File: src/rtl/regfile_write_arbiter.sv
// regfile_write_arbiter: shares the register file write port (AD3/WE3/WD3) between
// the ALU writeback path, the memory/load unit and a trigger-flag write.
// Each requester has a one-entry holding buffer with a valid/ready handshake.
// Optional feature macro: REGFILE_ARB_ROUND_ROBIN_EN. When it is defined, the two
// buffers are served round-robin. When it is undefined, MEM has fixed priority over ALU.
module regfile_write_arbiter #(
  parameter int unsigned ADDRESS_WIDTH = 5,
  parameter int unsigned DATA_WIDTH    = 32,
  parameter int unsigned TRIGGER_REG   = 5
) (
  input  logic                     clk,
  input  logic                     rst_n_i,
  input  logic                     alu_valid_i,
  output logic                     alu_ready_o,
  input  logic [ADDRESS_WIDTH-1:0] alu_addr_i,
  input  logic [DATA_WIDTH-1:0]    alu_data_i,
  input  logic                     mem_valid_i,
  output logic                     mem_ready_o,
  input  logic [ADDRESS_WIDTH-1:0] mem_addr_i,
  input  logic [DATA_WIDTH-1:0]    mem_data_i,
  input  logic                     trigger_i,
  input  logic [ADDRESS_WIDTH-1:0] rs1_i,
  input  logic [ADDRESS_WIDTH-1:0] rs2_i,
  output logic                     hazard_o,
  output logic [ADDRESS_WIDTH-1:0] AD3_o,
  output logic                     WE3_o,
  output logic [DATA_WIDTH-1:0]    WD3_o,
  output logic                     busy_o
);

  localparam logic [ADDRESS_WIDTH-1:0] TrigAddr = ADDRESS_WIDTH'(TRIGGER_REG);

  logic                     alu_full_q, alu_full_d;
  logic [ADDRESS_WIDTH-1:0] alu_addr_q, alu_addr_d;
  logic [DATA_WIDTH-1:0]    alu_data_q, alu_data_d;
  logic                     mem_full_q, mem_full_d;
  logic [ADDRESS_WIDTH-1:0] mem_addr_q, mem_addr_d;
  logic [DATA_WIDTH-1:0]    mem_data_q, mem_data_d;
  logic                     trig_pend_q, trig_pend_d;
  logic                     gnt_trig, gnt_alu, gnt_mem;
  logic                     alu_hs, mem_hs;

`ifdef REGFILE_ARB_ROUND_ROBIN_EN
  logic rr_ptr_q, rr_ptr_d;
`endif

  // Grant selection from registered state only: trigger first, then the buffers.
  always_comb begin
    gnt_trig = trig_pend_q;
    gnt_alu  = 1'b0;
    gnt_mem  = 1'b0;
    if (!trig_pend_q) begin
      if (alu_full_q && mem_full_q) begin
`ifdef REGFILE_ARB_ROUND_ROBIN_EN
        gnt_alu = ~rr_ptr_q;
        gnt_mem = rr_ptr_q;
`else
        gnt_mem = 1'b1;
`endif
      end else begin
        gnt_alu = alu_full_q;
        gnt_mem = mem_full_q;
      end
    end
  end

  // Write port, ready, hazard and busy outputs.
  always_comb begin
    WE3_o = 1'b0;
    AD3_o = '0;
    WD3_o = '0;
    if (gnt_trig) begin
      WE3_o = 1'b1;
      AD3_o = TrigAddr;
      WD3_o = DATA_WIDTH'(1);
    end else if (gnt_alu) begin
      WE3_o = 1'b1;
      AD3_o = alu_addr_q;
      WD3_o = alu_data_q;
    end else if (gnt_mem) begin
      WE3_o = 1'b1;
      AD3_o = mem_addr_q;
      WD3_o = mem_data_q;
    end

    // Ready depends only on state and grant, so a buffer can drain and refill on one edge.
    alu_ready_o = ~alu_full_q | gnt_alu;
    mem_ready_o = ~mem_full_q | gnt_mem;

    hazard_o = (alu_full_q && (((rs1_i != '0) && (rs1_i == alu_addr_q)) ||
                               ((rs2_i != '0) && (rs2_i == alu_addr_q)))) ||
               (mem_full_q && (((rs1_i != '0) && (rs1_i == mem_addr_q)) ||
                               ((rs2_i != '0) && (rs2_i == mem_addr_q)))) ||
               (trig_pend_q && ((rs1_i == TrigAddr) || (rs2_i == TrigAddr)));

    busy_o = alu_full_q | mem_full_q | trig_pend_q;
  end

  assign alu_hs = alu_valid_i & alu_ready_o;
  assign mem_hs = mem_valid_i & mem_ready_o;

  // Next-state for buffers and trigger; writes to x0 are accepted but never buffered.
  always_comb begin
    alu_full_d = alu_full_q & ~gnt_alu;
    alu_addr_d = alu_addr_q;
    alu_data_d = alu_data_q;
    if (alu_hs) begin
      alu_full_d = (alu_addr_i != '0);
      alu_addr_d = alu_addr_i;
      alu_data_d = alu_data_i;
    end

    mem_full_d = mem_full_q & ~gnt_mem;
    mem_addr_d = mem_addr_q;
    mem_data_d = mem_data_q;
    if (mem_hs) begin
      mem_full_d = (mem_addr_i != '0);
      mem_addr_d = mem_addr_i;
      mem_data_d = mem_data_i;
    end

    // A new request at the granting edge keeps the trigger pending.
    trig_pend_d = trigger_i | (trig_pend_q & ~gnt_trig);
  end

`ifdef REGFILE_ARB_ROUND_ROBIN_EN
  // After a buffer grant, prefer the other requester.
  always_comb begin
    rr_ptr_d = rr_ptr_q;
    if (gnt_alu) begin
      rr_ptr_d = 1'b1;
    end else if (gnt_mem) begin
      rr_ptr_d = 1'b0;
    end
  end

  // Round-robin pointer register.
  always_ff @(posedge clk or negedge rst_n_i) begin
    if (!rst_n_i) begin
      rr_ptr_q <= 1'b0;
    end else begin
      rr_ptr_q <= rr_ptr_d;
    end
  end
`endif

  // Buffer and trigger state; reset drops any buffered write immediately.
  always_ff @(posedge clk or negedge rst_n_i) begin
    if (!rst_n_i) begin
      alu_full_q  <= 1'b0;
      alu_addr_q  <= '0;
      alu_data_q  <= '0;
      mem_full_q  <= 1'b0;
      mem_addr_q  <= '0;
      mem_data_q  <= '0;
      trig_pend_q <= 1'b0;
    end else begin
      alu_full_q  <= alu_full_d;
      alu_addr_q  <= alu_addr_d;
      alu_data_q  <= alu_data_d;
      mem_full_q  <= mem_full_d;
      mem_addr_q  <= mem_addr_d;
      mem_data_q  <= mem_data_d;
      trig_pend_q <= trig_pend_d;
    end
  end

endmodule

File: config.mk
export PLATFORM = asap7
export DESIGN_NAME = regfile_write_arbiter
export DESIGN_NICKNAME = d
export VERILOG_FILES = /design/src/rtl/regfile_write_arbiter.sv
export SDC_FILE = /design/constraint.sdc
export NUM_CORES = 1
export LEC_CHECK = 0
export ABC_CLOCK_PERIOD_IN_PS = 440
export BUFFER_PORTS_ARGS = -buffer_cell BUFx2_ASAP7_75t_R
export CAP_MARGIN = 20
export CORE_MARGIN = 1
export CORE_UTILIZATION = 50
export CORNER = TC
export CTS_CLUSTER_SIZE = 24
export DETAILED_ROUTE_END_ITERATION = 8
export HOLD_SLACK_MARGIN = 2.0
export PLACE_DENSITY_LB_ADDON = 0.15
export SLEW_MARGIN = 10
export SYNTH_ARGS = -nofsm -noshare
export SYNTH_HDL_FRONTEND = slang
export SYNTH_SLANG_ARGS = --single-unit
File: constraint.sdc
# times in ps, capacitances in fF
create_clock -name clk -period 440 [get_ports clk]
set_clock_uncertainty 10 [all_clocks]
set_input_delay 44 -clock clk [delete_from_list [all_inputs] [get_ports clk]]
set_output_delay 44 -clock clk [all_outputs]
set_load 3 [all_outputs]
# After elaboration in Yosys (flattened, before gate mapping)
# Index checks and enable logic that the tools add are counted.
# totals
regBits	77
output_inout_bits	42
wordCells	57
# op_classes
muxes	15
eq_ne	6
bitwise	12
n_reduce_logical	17
# ops
operator	n
$mux W32	3
$eq A5 B5 Y1	4
$reduce_bool A5 Y1	4
$mux W5	3
$eq A5 B3 Y1 const B	2
$mux W1	9
$logic_and A1 B1 Y1	8
$logic_or A1 B1 Y1	5
$and A1 B1 Y1	4
$not A1 Y1	4
$or A1 B1 Y1	4

# Logic depth before layout (Yosys ltp)
# Gate-level depths: netlist of run 1.
# logic_depth
ltp_word	6
ltp_mapped	7

# Worst setup path after synthesis of run 1
# Ideal clock, no wire load.
# synth_timing
kind	flip-flop to output port
from	register mem_full_q
to	output WD3_o[10]
stages_incl_launch_ff	6
path_buffers	2
arrival_ps	223.4
path_slack_ps	162.6
path_cell_list	DFFASRHQNx1 -> INVx1 -> OR3x1 -> BUFx3 -> BUFx3 -> OAI22x1
# synth_between
elab_chain_len	6
# synth_lines
item	line	source
from (decl)	36	logic mem_full_q, mem_full_d;
from (signal assigned)	161	mem_full_q <= mem_full_d;
$logic_and A1 B1 Y1	53	if (alu_full_q && mem_full_q) begin
$mux W1	53	
$mux W1	52	if (!trig_pend_q) begin
$mux W32	80	end else if (gnt_mem) begin
$mux W32 (*)	76	end else if (gnt_alu) begin
$mux W32 (*)	72	if (gnt_trig) begin
to (decl)	27	output logic [DATA_WIDTH-1:0] WD3_o,
# Mark *: on every way between the ends. The rest lies on a longest branch, timed or not.

# Worst setup path in the final report of run 1
# Ends and elaborated chain as after synthesis.

==> flow_metrics.tcl, run 1 <==
set metrics [dict create \
    status "complete, no violations" \
    dpl-instance-area_sq_um 70.45 \
    crit_family "buffers and inverters" \
    gp_congestion 0.5602 \
    slew_viol_final 0 \
    rsz0062_at_grt "false" \
    clkPwrFrac_pct 23.8 \
    wl_per_cell_microns 1.756 \
    first_iter_violations 127 \
    dp_hpwl_microns 883.4 \
    synth_commonest_cells "77 x DFFASRHQNx1, 72 x NOR2x1, 43 x AO21x1" \
    pwr-share-comb_pct 31.5 \
    fin_cells 706 \
    slowest_delay_ps 78 \
    io_buffers 130 \
    worstSetupStartpointType "flop" \
    path_cells "INVx1, OR3x1, BUFx3, OAI22x1, BUFx2" \
    grt_pass1_vias 4396 \
    finalHoldViolCount 0 \
    pwr-share-seq_pct 44.7 \
    hold_class "in2reg" \
    post-place-cells 609 \
    cts_tree "done" \
    firstDrtPassIters 4 \
    critPathRequiredTime_ps 386 \
    netlist.area_leader.share_pct 50.30 \
    critPathArrivalTime_ps 353 \
    cts.clk_slew.worst_paths_ps 24 \
    track_usage_pct 9.456 \
    syn-instance-count 346 \
    yosysMostFrequentCell "DFFASRHQNx1" \
    async_reset_ff_share_pct 100.0 \
    numCtsBuffers 9 \
    diodes 0 \
    synth.cell_area_sq_um 58.03 \
    post_cts_resized 0 \
    cts_sinks 77 \
    cts_root_buf "BUFx4" \
    final_area_sq_um 78.18 \
    maxCapViolCount 0 \
    drive_above_1_share_pct 46.66 \
    syn_area_per_cell_sq_um 0.1677 \
    die_area_sq_um 163.1 \
    final_net_count 712 \
    drc 0 \
    worstMarginPinSlew_ps 229.2 \
    power_mw 0.5871 \
    die_y_microns 12.77 \
    tns_ps 0 \
    intPower_mw 0.3952 \
    whs_ps 5.359 \
    die-width_microns 12.77 \
    detail-route-antenna-nets 0 \
    p_leak_nw 50.35 \
    synth_warnings 1 \
    fin_crit_ps 407.5 \
    grt_overflow 0 \
    cp_max_fo 34 \
    synth.distinct_cells 29 \
    synth_top_cell_by_area "DFFASRHQNx1" \
    critPathKind "reg2out" \
    synth_area_leaders "DFFASRHQNx1 50%, NOR2x1 11%, OAI22x1 8.5%" \
    fmax_mhz 2454 \
    clk_latency_ps 61 \
    ir_drop_v 0.003770 \
    core_area_sq_um 113.2 \
    ys_seq_elements 77 \
    synth_seq_area_share_pct 50.30 \
    relSlewSlack_pct 28.38 \
    power_density_mw_per_mm2 7510 \
    clockBufferDepth 2 \
    start_util_pct 51.28 \
    h-tree-depth 3 \
    post_cts.repair.setup_buffers 0 \
    fp-row-count 39 \
    sw_frac_of_total_pct 32.68 \
    num_vias 4421 \
    post-route-period-util_pct 92.60 \
    p_switching_mw 0.1919 \
    grt_pass1_wl_microns 2017 \
    cp-end-kind "primary output" \
    setup_violations 0 \
    drt-total-wl_microns 1240 \
    cpMaxStageDelayCell "DFFASRHQNx1" \
    via_per_inst 6.262 \
    synthFlopType "DFFASRHQNx1" \
    area_growth_pct 34.72 \
    ios 131 \
    grt_max_degree 75 \
    crit_buf_inv 3 \
]
-- through the flow --
step | worst slack [ps] | util (%)
finish | 32.54 | 69.09
global route | 22.63 | 69.09
CTS | 41.67 | 68.96
detailed placement | 112.9 | 62.26
global placement | 117.6 | 62.26
floorplan | 162.6 | -
-- power groups by stage --
stage                     sequential, mW  combinational [mW]  clock (mW)
after global routing               0.265               0.194       0.148
final                              0.262               0.185       0.140
after CTS                          0.262               0.185       0.142
after global placement             0.267               0.170           0
after floorplan                    0.261               0.138           0
after detailed placement           0.267               0.172           0
-- final cells by class --
class	instances	area, sq um
Fill cell	585	34.98
Sequential cell	77	29.19
Multi-Input combinational cell	235	25.38
Timing Repair Buffer	215	15.79
Tie cell	77	3.368
Tap cell	78	2.274
Clock buffer	14	1.677
Inverter	8	0.3499
Clock inverter	2	0.1458
-- logic make-up after synthesis --
family / count (synthesis) / synth area share [%]
AOI/OAI and AO/OA: 118 / 22.74
and+or+nand+nor: 97 / 15.48
DFF: 77 / 50.30
buffers and inverters: 33 / 5.879
xor gates and xnor gates: 20 / 5.528
other: 1 / 0.07538
-- flip-flops by register name, indices dropped and copies added (netlist names) --
name / count
alu_data_q: 32
alu_full_q: 1
mem_data_q: 32
mem_full_q: 1
gnt_trig: 1
alu_addr_q: 5
mem_addr_q: 5
-- worst register-to-register path: cells and delay by family, from the launching register on --
kind            cells  stage delay, ps
flops               1              86
simple gates        2             149
compound gates      2              72
-- path summary, 6_finish.rpt --
| path | from | end | slack [ps] | depth (start not counted) |
|---|---|---|---|---|
| max | mem_full_q | WD3_o[10] | 33 | 5 |
| min | mem_data_i[6] | mem_data_q[6] | 5 | 3 |
| max reg2reg | gnt_trig | alu_data_q[30] | 118 | 4 |
| min reg2reg | mem_data_q[20] | mem_data_q[20] | 66 | 2 |
| max in group asynchronous | rst_n_i | alu_data_q[21] | 288 | 3 |
| min in group asynchronous | rst_n_i | mem_data_q[15] | 10 | 2 |
-- layout by cell type, fill, tap and decap left out, drive strengths merged, types with 3 or more instances in the layout --
cell type    n
NAND2        4
OR5          4
AO21        74
DFFASRHQN   77
XOR2        20
BUF        229
TIEHI       77
INV         10
AND3         5
OAI22       34
OR3          4
NOR2        72
OA211        3
-- timing repair --
item,CTS,global route
endpoints found under the hold margin,91,2
hold buffers,79,2
endpoints found under the setup margin,0,0
-- metal layers --
| metal | vias up | GRT usage (%) | share of wire, % | wire length, microns |
|---|---|---|---|---|
| M1 | 1677 | - | - | - |
| M2 | 2359 | 19.61 | 34 | 423 |
| M3 | 295 | 19.50 | 50 | 617 |
| M4 | 90 | 3.012 | 10 | 125 |
| M5 | 0 | 4.389 | 6.0 | 74 |
| M6 | 0 | 0 | 0 | 0 |
| M7 | - | 0 | 0 | 0 |
Power figures use the tool's default switching activity.
==> inputs of run 2 (changes only) <==
--- a/config.mk
+++ b/config.mk
@@ -14,6 +14,7 @@
 export CTS_CLUSTER_SIZE = 24
 export DETAILED_ROUTE_END_ITERATION = 8
 export HOLD_SLACK_MARGIN = 2.0
+export MAX_ROUTING_LAYER = M5
 export PLACE_DENSITY_LB_ADDON = 0.15
 export SLEW_MARGIN = 10
 export SYNTH_ARGS = -nofsm -noshare
==> run 2 against run 1 <==
  * Cell area fell by 0.48%
  * Combinational power about the same
  * Non-clock buffer count shrank 2
  * Sequential cell count is the same
  * Total power decreased by 2.0%
==> flow_metrics.tcl, run 2 (same netlist as run 1, synthesis figures left out) <==
set metrics [dict create \
    h-tree-depth 3 \
    area_growth_pct 34.07 \
    m3_usage_pct 19.95 \
    post-route-period-util_pct 92.05 \
    fp-row-count 39 \
    ir_drop_v 0.003841 \
    die_area_sq_um 163.1 \
    post-route-util_pct 68.75 \
    cts_sinks 77 \
    first_iter_violations 88 \
    fmax_mhz 2469 \
    power_mw 0.5756 \
    post_cts_resized 0 \
    cts_tree "done" \
    critPathArrivalTime_ps 351 \
    maxCapViolCount 0 \
    p_leak_nw 49.86 \
    critPathKind "reg2out" \
    die-width_microns 12.77 \
    clockBufferDepth 2 \
    tns_ps 0 \
    setup_violations 0 \
    use_m2_pct 20.15 \
    track_usage_pct 12.55 \
    wl_per_cell_microns 1.808 \
    m4_length_microns 109 \
    drt-total-wl_microns 1269 \
    detail-route-antenna-nets 0 \
    whs_ps 6.402 \
    num_vias 4439 \
    via_per_inst 6.323 \
    rsz0062_at_grt "false" \
    start_util_pct 51.28 \
    slew_viol_final 0 \
    use_m4_pct 2.502 \
    io_buffers 130 \
    cts_root_buf "BUFx4" \
    dp_hpwl_microns 894.1 \
    cts.clk_slew.worst_paths_ps 22 \
    ios 131 \
    critPathRequiredTime_ps 386 \
    top_regs "alu_data_q x32, mem_data_q x32" \
    worstSetupStartpointType "flop" \
    relSlewSlack_pct 39.16 \
    grt_overflow 0 \
    grt-busiest-layer "M2" \
    final_cell_mix "210 x BUFx2, 77 x DFFASRHQNx1, 77 x TIEHIx1" \
    finalHoldViolCount 0 \
    die_y_microns 12.77 \
    drive_above_1_share_pct 46.31 \
    grt_max_degree 75 \
    route.m3.wl_microns 630 \
    power_density_mw_per_mm2 7399 \
    multi_input_area_sq_um 25.38 \
    core_area_sq_um 113.2 \
    numCtsBuffers 9 \
    diodes 0 \
    final_common_cell "BUFx2" \
    firstDrtPassIters 3 \
    wl_m2_microns 448 \
    cp-end-kind "primary output" \
    status "complete, no violations" \
    final_net_count 710 \
    ff_latch_area_sq_um 29.19 \
    clk_latency_ps 61 \
    nFillCells 584 \
    fin_crit_ps 405.0 \
    grt_pass1_vias 4399 \
    worstMarginPinSlew_ps 194.7 \
    drc 0 \
    gp_congestion 0.6336 \
    hold_class "in2reg" \
    grt_pass1_wl_microns 2052 \
    cp_max_fo 34 \
]
-- run 2: cell count changes in the layout (fill, tap and decap cells not counted) --
cell,change
BUFx8,+3
BUFx10,-3
BUFx2,-3
INVx3,-1
-- run 2: worst max-delay path, stage by stage, from the launching register on --
cell	delay [ps]
DFFASRHQNx1	77
INVx1	41
OR3x1	38
BUFx3	55
OAI22x1	30
BUFx2	31
-- run 2: stage by stage --
step / instances / setup WS, ps / area [sq um]
3_3_place_gp: 609 / 117.5 / 70.45
6_report: 702 / 35.00 / 77.80
5_1_grt: 702 / 24.29 / 77.80
4_1_cts: 702 / 41.55 / 77.80
2_1_floorplan: 422 / 162.6 / 61.35
3_5_place_dp: 609 / 111.9 / 70.45
-- run 2: final cells by class --
class	instances	area share (%)
clock inverters	1	0.09370
flip-flops and latches	77	37.52
well taps	78	2.924
clock buffers	13	1.949
tie cells	77	4.329
inverters	8	0.4498
repair buffers	213	20.11
multi-input cells	235	32.63
-- run 2: path summary, 6_finish.rpt --
| check | from | endpoint | slack, ps | cells past startpoint |
|---|---|---|---|---|
| max in group asynchronous | rst_n_i | alu_data_q[18] | 285 | 3 |
| min | trigger_i | gnt_trig | 6 | 3 |
| max reg2reg | gnt_trig | alu_data_q[17] | 137 | 4 |
| min in group asynchronous | rst_n_i | mem_data_q[17] | 11 | 2 |
| max | mem_full_q | WD3_o[10] | 35 | 5 |
| min reg2reg | mem_data_q[20] | mem_data_q[20] | 65 | 2 |
-- run 2: routing by layer --
metal  up-vias  share of wire (%)
M7           -                  0
M6           0                  0
M5           0                6.4
M4          88                8.6
M3         278                 50
M2        2402                 35
M1        1671                  -
-- run 2: power by group --
group          internal (mW)  switching [mW]  total (mW)  leakage, nW
sequential             0.221          0.0418       0.263         13.3
clock                 0.0626          0.0656       0.128         1.94
combinational          0.103          0.0819       0.185         34.6
-- run 2: timing repair --
action                    in CTS  in global routing
hold endpoints to repair      89                  0
setup buffers                  0                  0
hold buffers                  79                  0
==> inputs of run 3 (changes only) <==
--- a/config.mk
+++ b/config.mk
@@ -13,6 +13,7 @@
 export CORNER = TC
 export CTS_CLUSTER_SIZE = 24
 export DETAILED_ROUTE_END_ITERATION = 8
+export GPL_TIMING_DRIVEN = 0
 export HOLD_SLACK_MARGIN = 2.0
 export MAX_ROUTING_LAYER = M5
 export PLACE_DENSITY_LB_ADDON = 0.15
==> run 3 against run 2 <==
  * Sequential cell count did not move
  * Largest power group unchanged
  * Largest cell class unchanged
  * First-iteration DRC count up 36%
  * Routed wire length grew 5.8%
  * Cell area grew 4.6%
==> flow_metrics.tcl, run 3 (same netlist as run 1, synthesis figures left out) <==
set metrics [dict create \
    io_buffers 130 \
    status "complete, no violations" \
    final_net_count 735 \
    start_util_pct 51.28 \
    relSlewSlack_pct 74.65 \
    cpMaxStageDelayCell "DFFASRHQNx1" \
    setup_violations 0 \
    whs_ps 5.804 \
    slowest_delay_ps 79 \
    cp_max_fo 10 \
    critPathKind "reg2out" \
    grt_pass1_wl_microns 2162 \
    die-width_microns 12.77 \
    firstDrtPassIters 4 \
    track_usage_pct 13.41 \
    dp_hpwl_microns 979.6 \
    via_per_inst 6.266 \
    power_density_mw_per_mm2 7363 \
    cts_hold_buf 81 \
    detail-route-antenna-nets 0 \
    fmax_mhz 2553 \
    h-tree-depth 3 \
    maxCapViolCount 0 \
    fp-row-count 39 \
    hold_class "in2reg" \
    cts_root_buf "BUFx4" \
    drt-total-wl_microns 1343 \
    slew_viol_final 0 \
    first_iter_violations 120 \
    cp-end-kind "primary output" \
    path_cells "INVx1, NAND2x2, BUFx2, OAI22x1, BUFx2" \
    finalHoldViolCount 0 \
    final_cell_mix "219 x BUFx2, 77 x DFFASRHQNx1, 77 x TIEHIx1" \
    grt_overflow 0 \
    top_regs "alu_data_q x32, mem_data_q x32" \
    post-route-util_pct 71.91 \
    post-route-period-util_pct 89.03 \
    drive_above_1_share_pct 48.46 \
    post_cts_resized 0 \
    grt_pass1_vias 4515 \
    clockBufferDepth 2 \
    final_common_cell "BUFx2" \
    critPathRequiredTime_ps 386 \
    p_leak_nw 55.94 \
    numCtsBuffers 9 \
    drc 0 \
    ios 131 \
    num_vias 4562 \
    post_cts.repair.setup_buffers 0 \
    rsz0062_at_grt "false" \
    diodes 0 \
    die_area_sq_um 163.1 \
    cts_tree "done" \
    area_growth_pct 40.23 \
    worstSetupStartpointType "flop" \
    wl_per_cell_microns 1.845 \
    cp_common_cell "BUFx2" \
    clk_latency_ps 62 \
    critPathArrivalTime_ps 338 \
    nFillCells 574 \
    gp_congestion 0.6587 \
    grt_max_degree 43 \
    worstMarginPinSlew_ps 81.12 \
    cts.clk_slew.worst_paths_ps 24 \
    die_y_microns 12.77 \
    tns_ps 0 \
    core_area_sq_um 113.2 \
    fin_crit_ps 391.8 \
    cts_sinks 77 \
    ir_drop_v 0.003308 \
]
run 3: path summary, 6_finish.rpt:
check | from | to | slack, ps | cells after the start
min reg2reg | mem_data_q[20] | mem_data_q[20] | 63 | 2
max reg2reg | alu_full_q | alu_data_q[28] | 189 | 6
max in group asynchronous | rst_n_i | mem_data_q[5] | 331 | 4
min | mem_data_i[16] | mem_data_q[16] | 6 | 3
max | mem_full_q | WD3_o[24] | 48 | 5
min in group asynchronous | rst_n_i | mem_data_q[30] | 6 | 3
run 3: power breakdown:
part / total (mW) / switching [mW] / internal [mW]
clock: 0.142 / 0.0689 / 0.0728
combinational: 0.197 / 0.0854 / 0.111
sequential: 0.261 / 0.0403 / 0.221
total: 0.599 / 0.195 / 0.404
run 3: area by class of cell:
cell class              count  area, sq um  area share (%)
repair buffers            213        15.91           19.55
tie cells                  77        3.368           4.139
flip-flops and latches     77        29.19           35.87
inverters                   8       0.3499          0.4300
multi-input cells         235        25.38           31.20
well taps                  78        2.274           2.795
clock inverters             2       0.1604          0.1971
plain buffers              25        3.062           3.763
clock buffers              13        1.677           2.061
run 3: routing by layer:
| layer | vias to the layer above | track usage [%] | wire length, microns |
|---|---|---|---|
| M1 | 1722 | - | - |
| M2 | 2411 | 22.03 | 469 |
| M3 | 340 | 21.14 | 653 |
| M4 | 89 | 3.401 | 147 |
| M5 | 0 | 3.938 | 73 |
| M6 | 0 | - | 0 |
| M7 | - | - | 0 |
run 3: stage by stage:
stage | cell area (sq um) | cells | setup WS (ps) | total power, mW
after global routing | 81.37 | 728 | 32.84 | 0.6203
after CTS | 81.30 | 727 | 47.35 | 0.6013
after global placement | 73.10 | 630 | 123.3 | 0.4458
after floorplan | 61.35 | 422 | 162.6 | 0.3989
final | 81.37 | 728 | 48.25 | 0.5991
after detailed placement | 73.56 | 631 | 119.0 | 0.4494
run 3: critical path: cells and delay by family (launching register included):
kind | cells | cell delay, ps
buffers and inverters | 3 | 127
DFF | 1 | 79
and+or+nand+nor | 1 | 42
AOI/OAI and AO/OA | 1 | 23
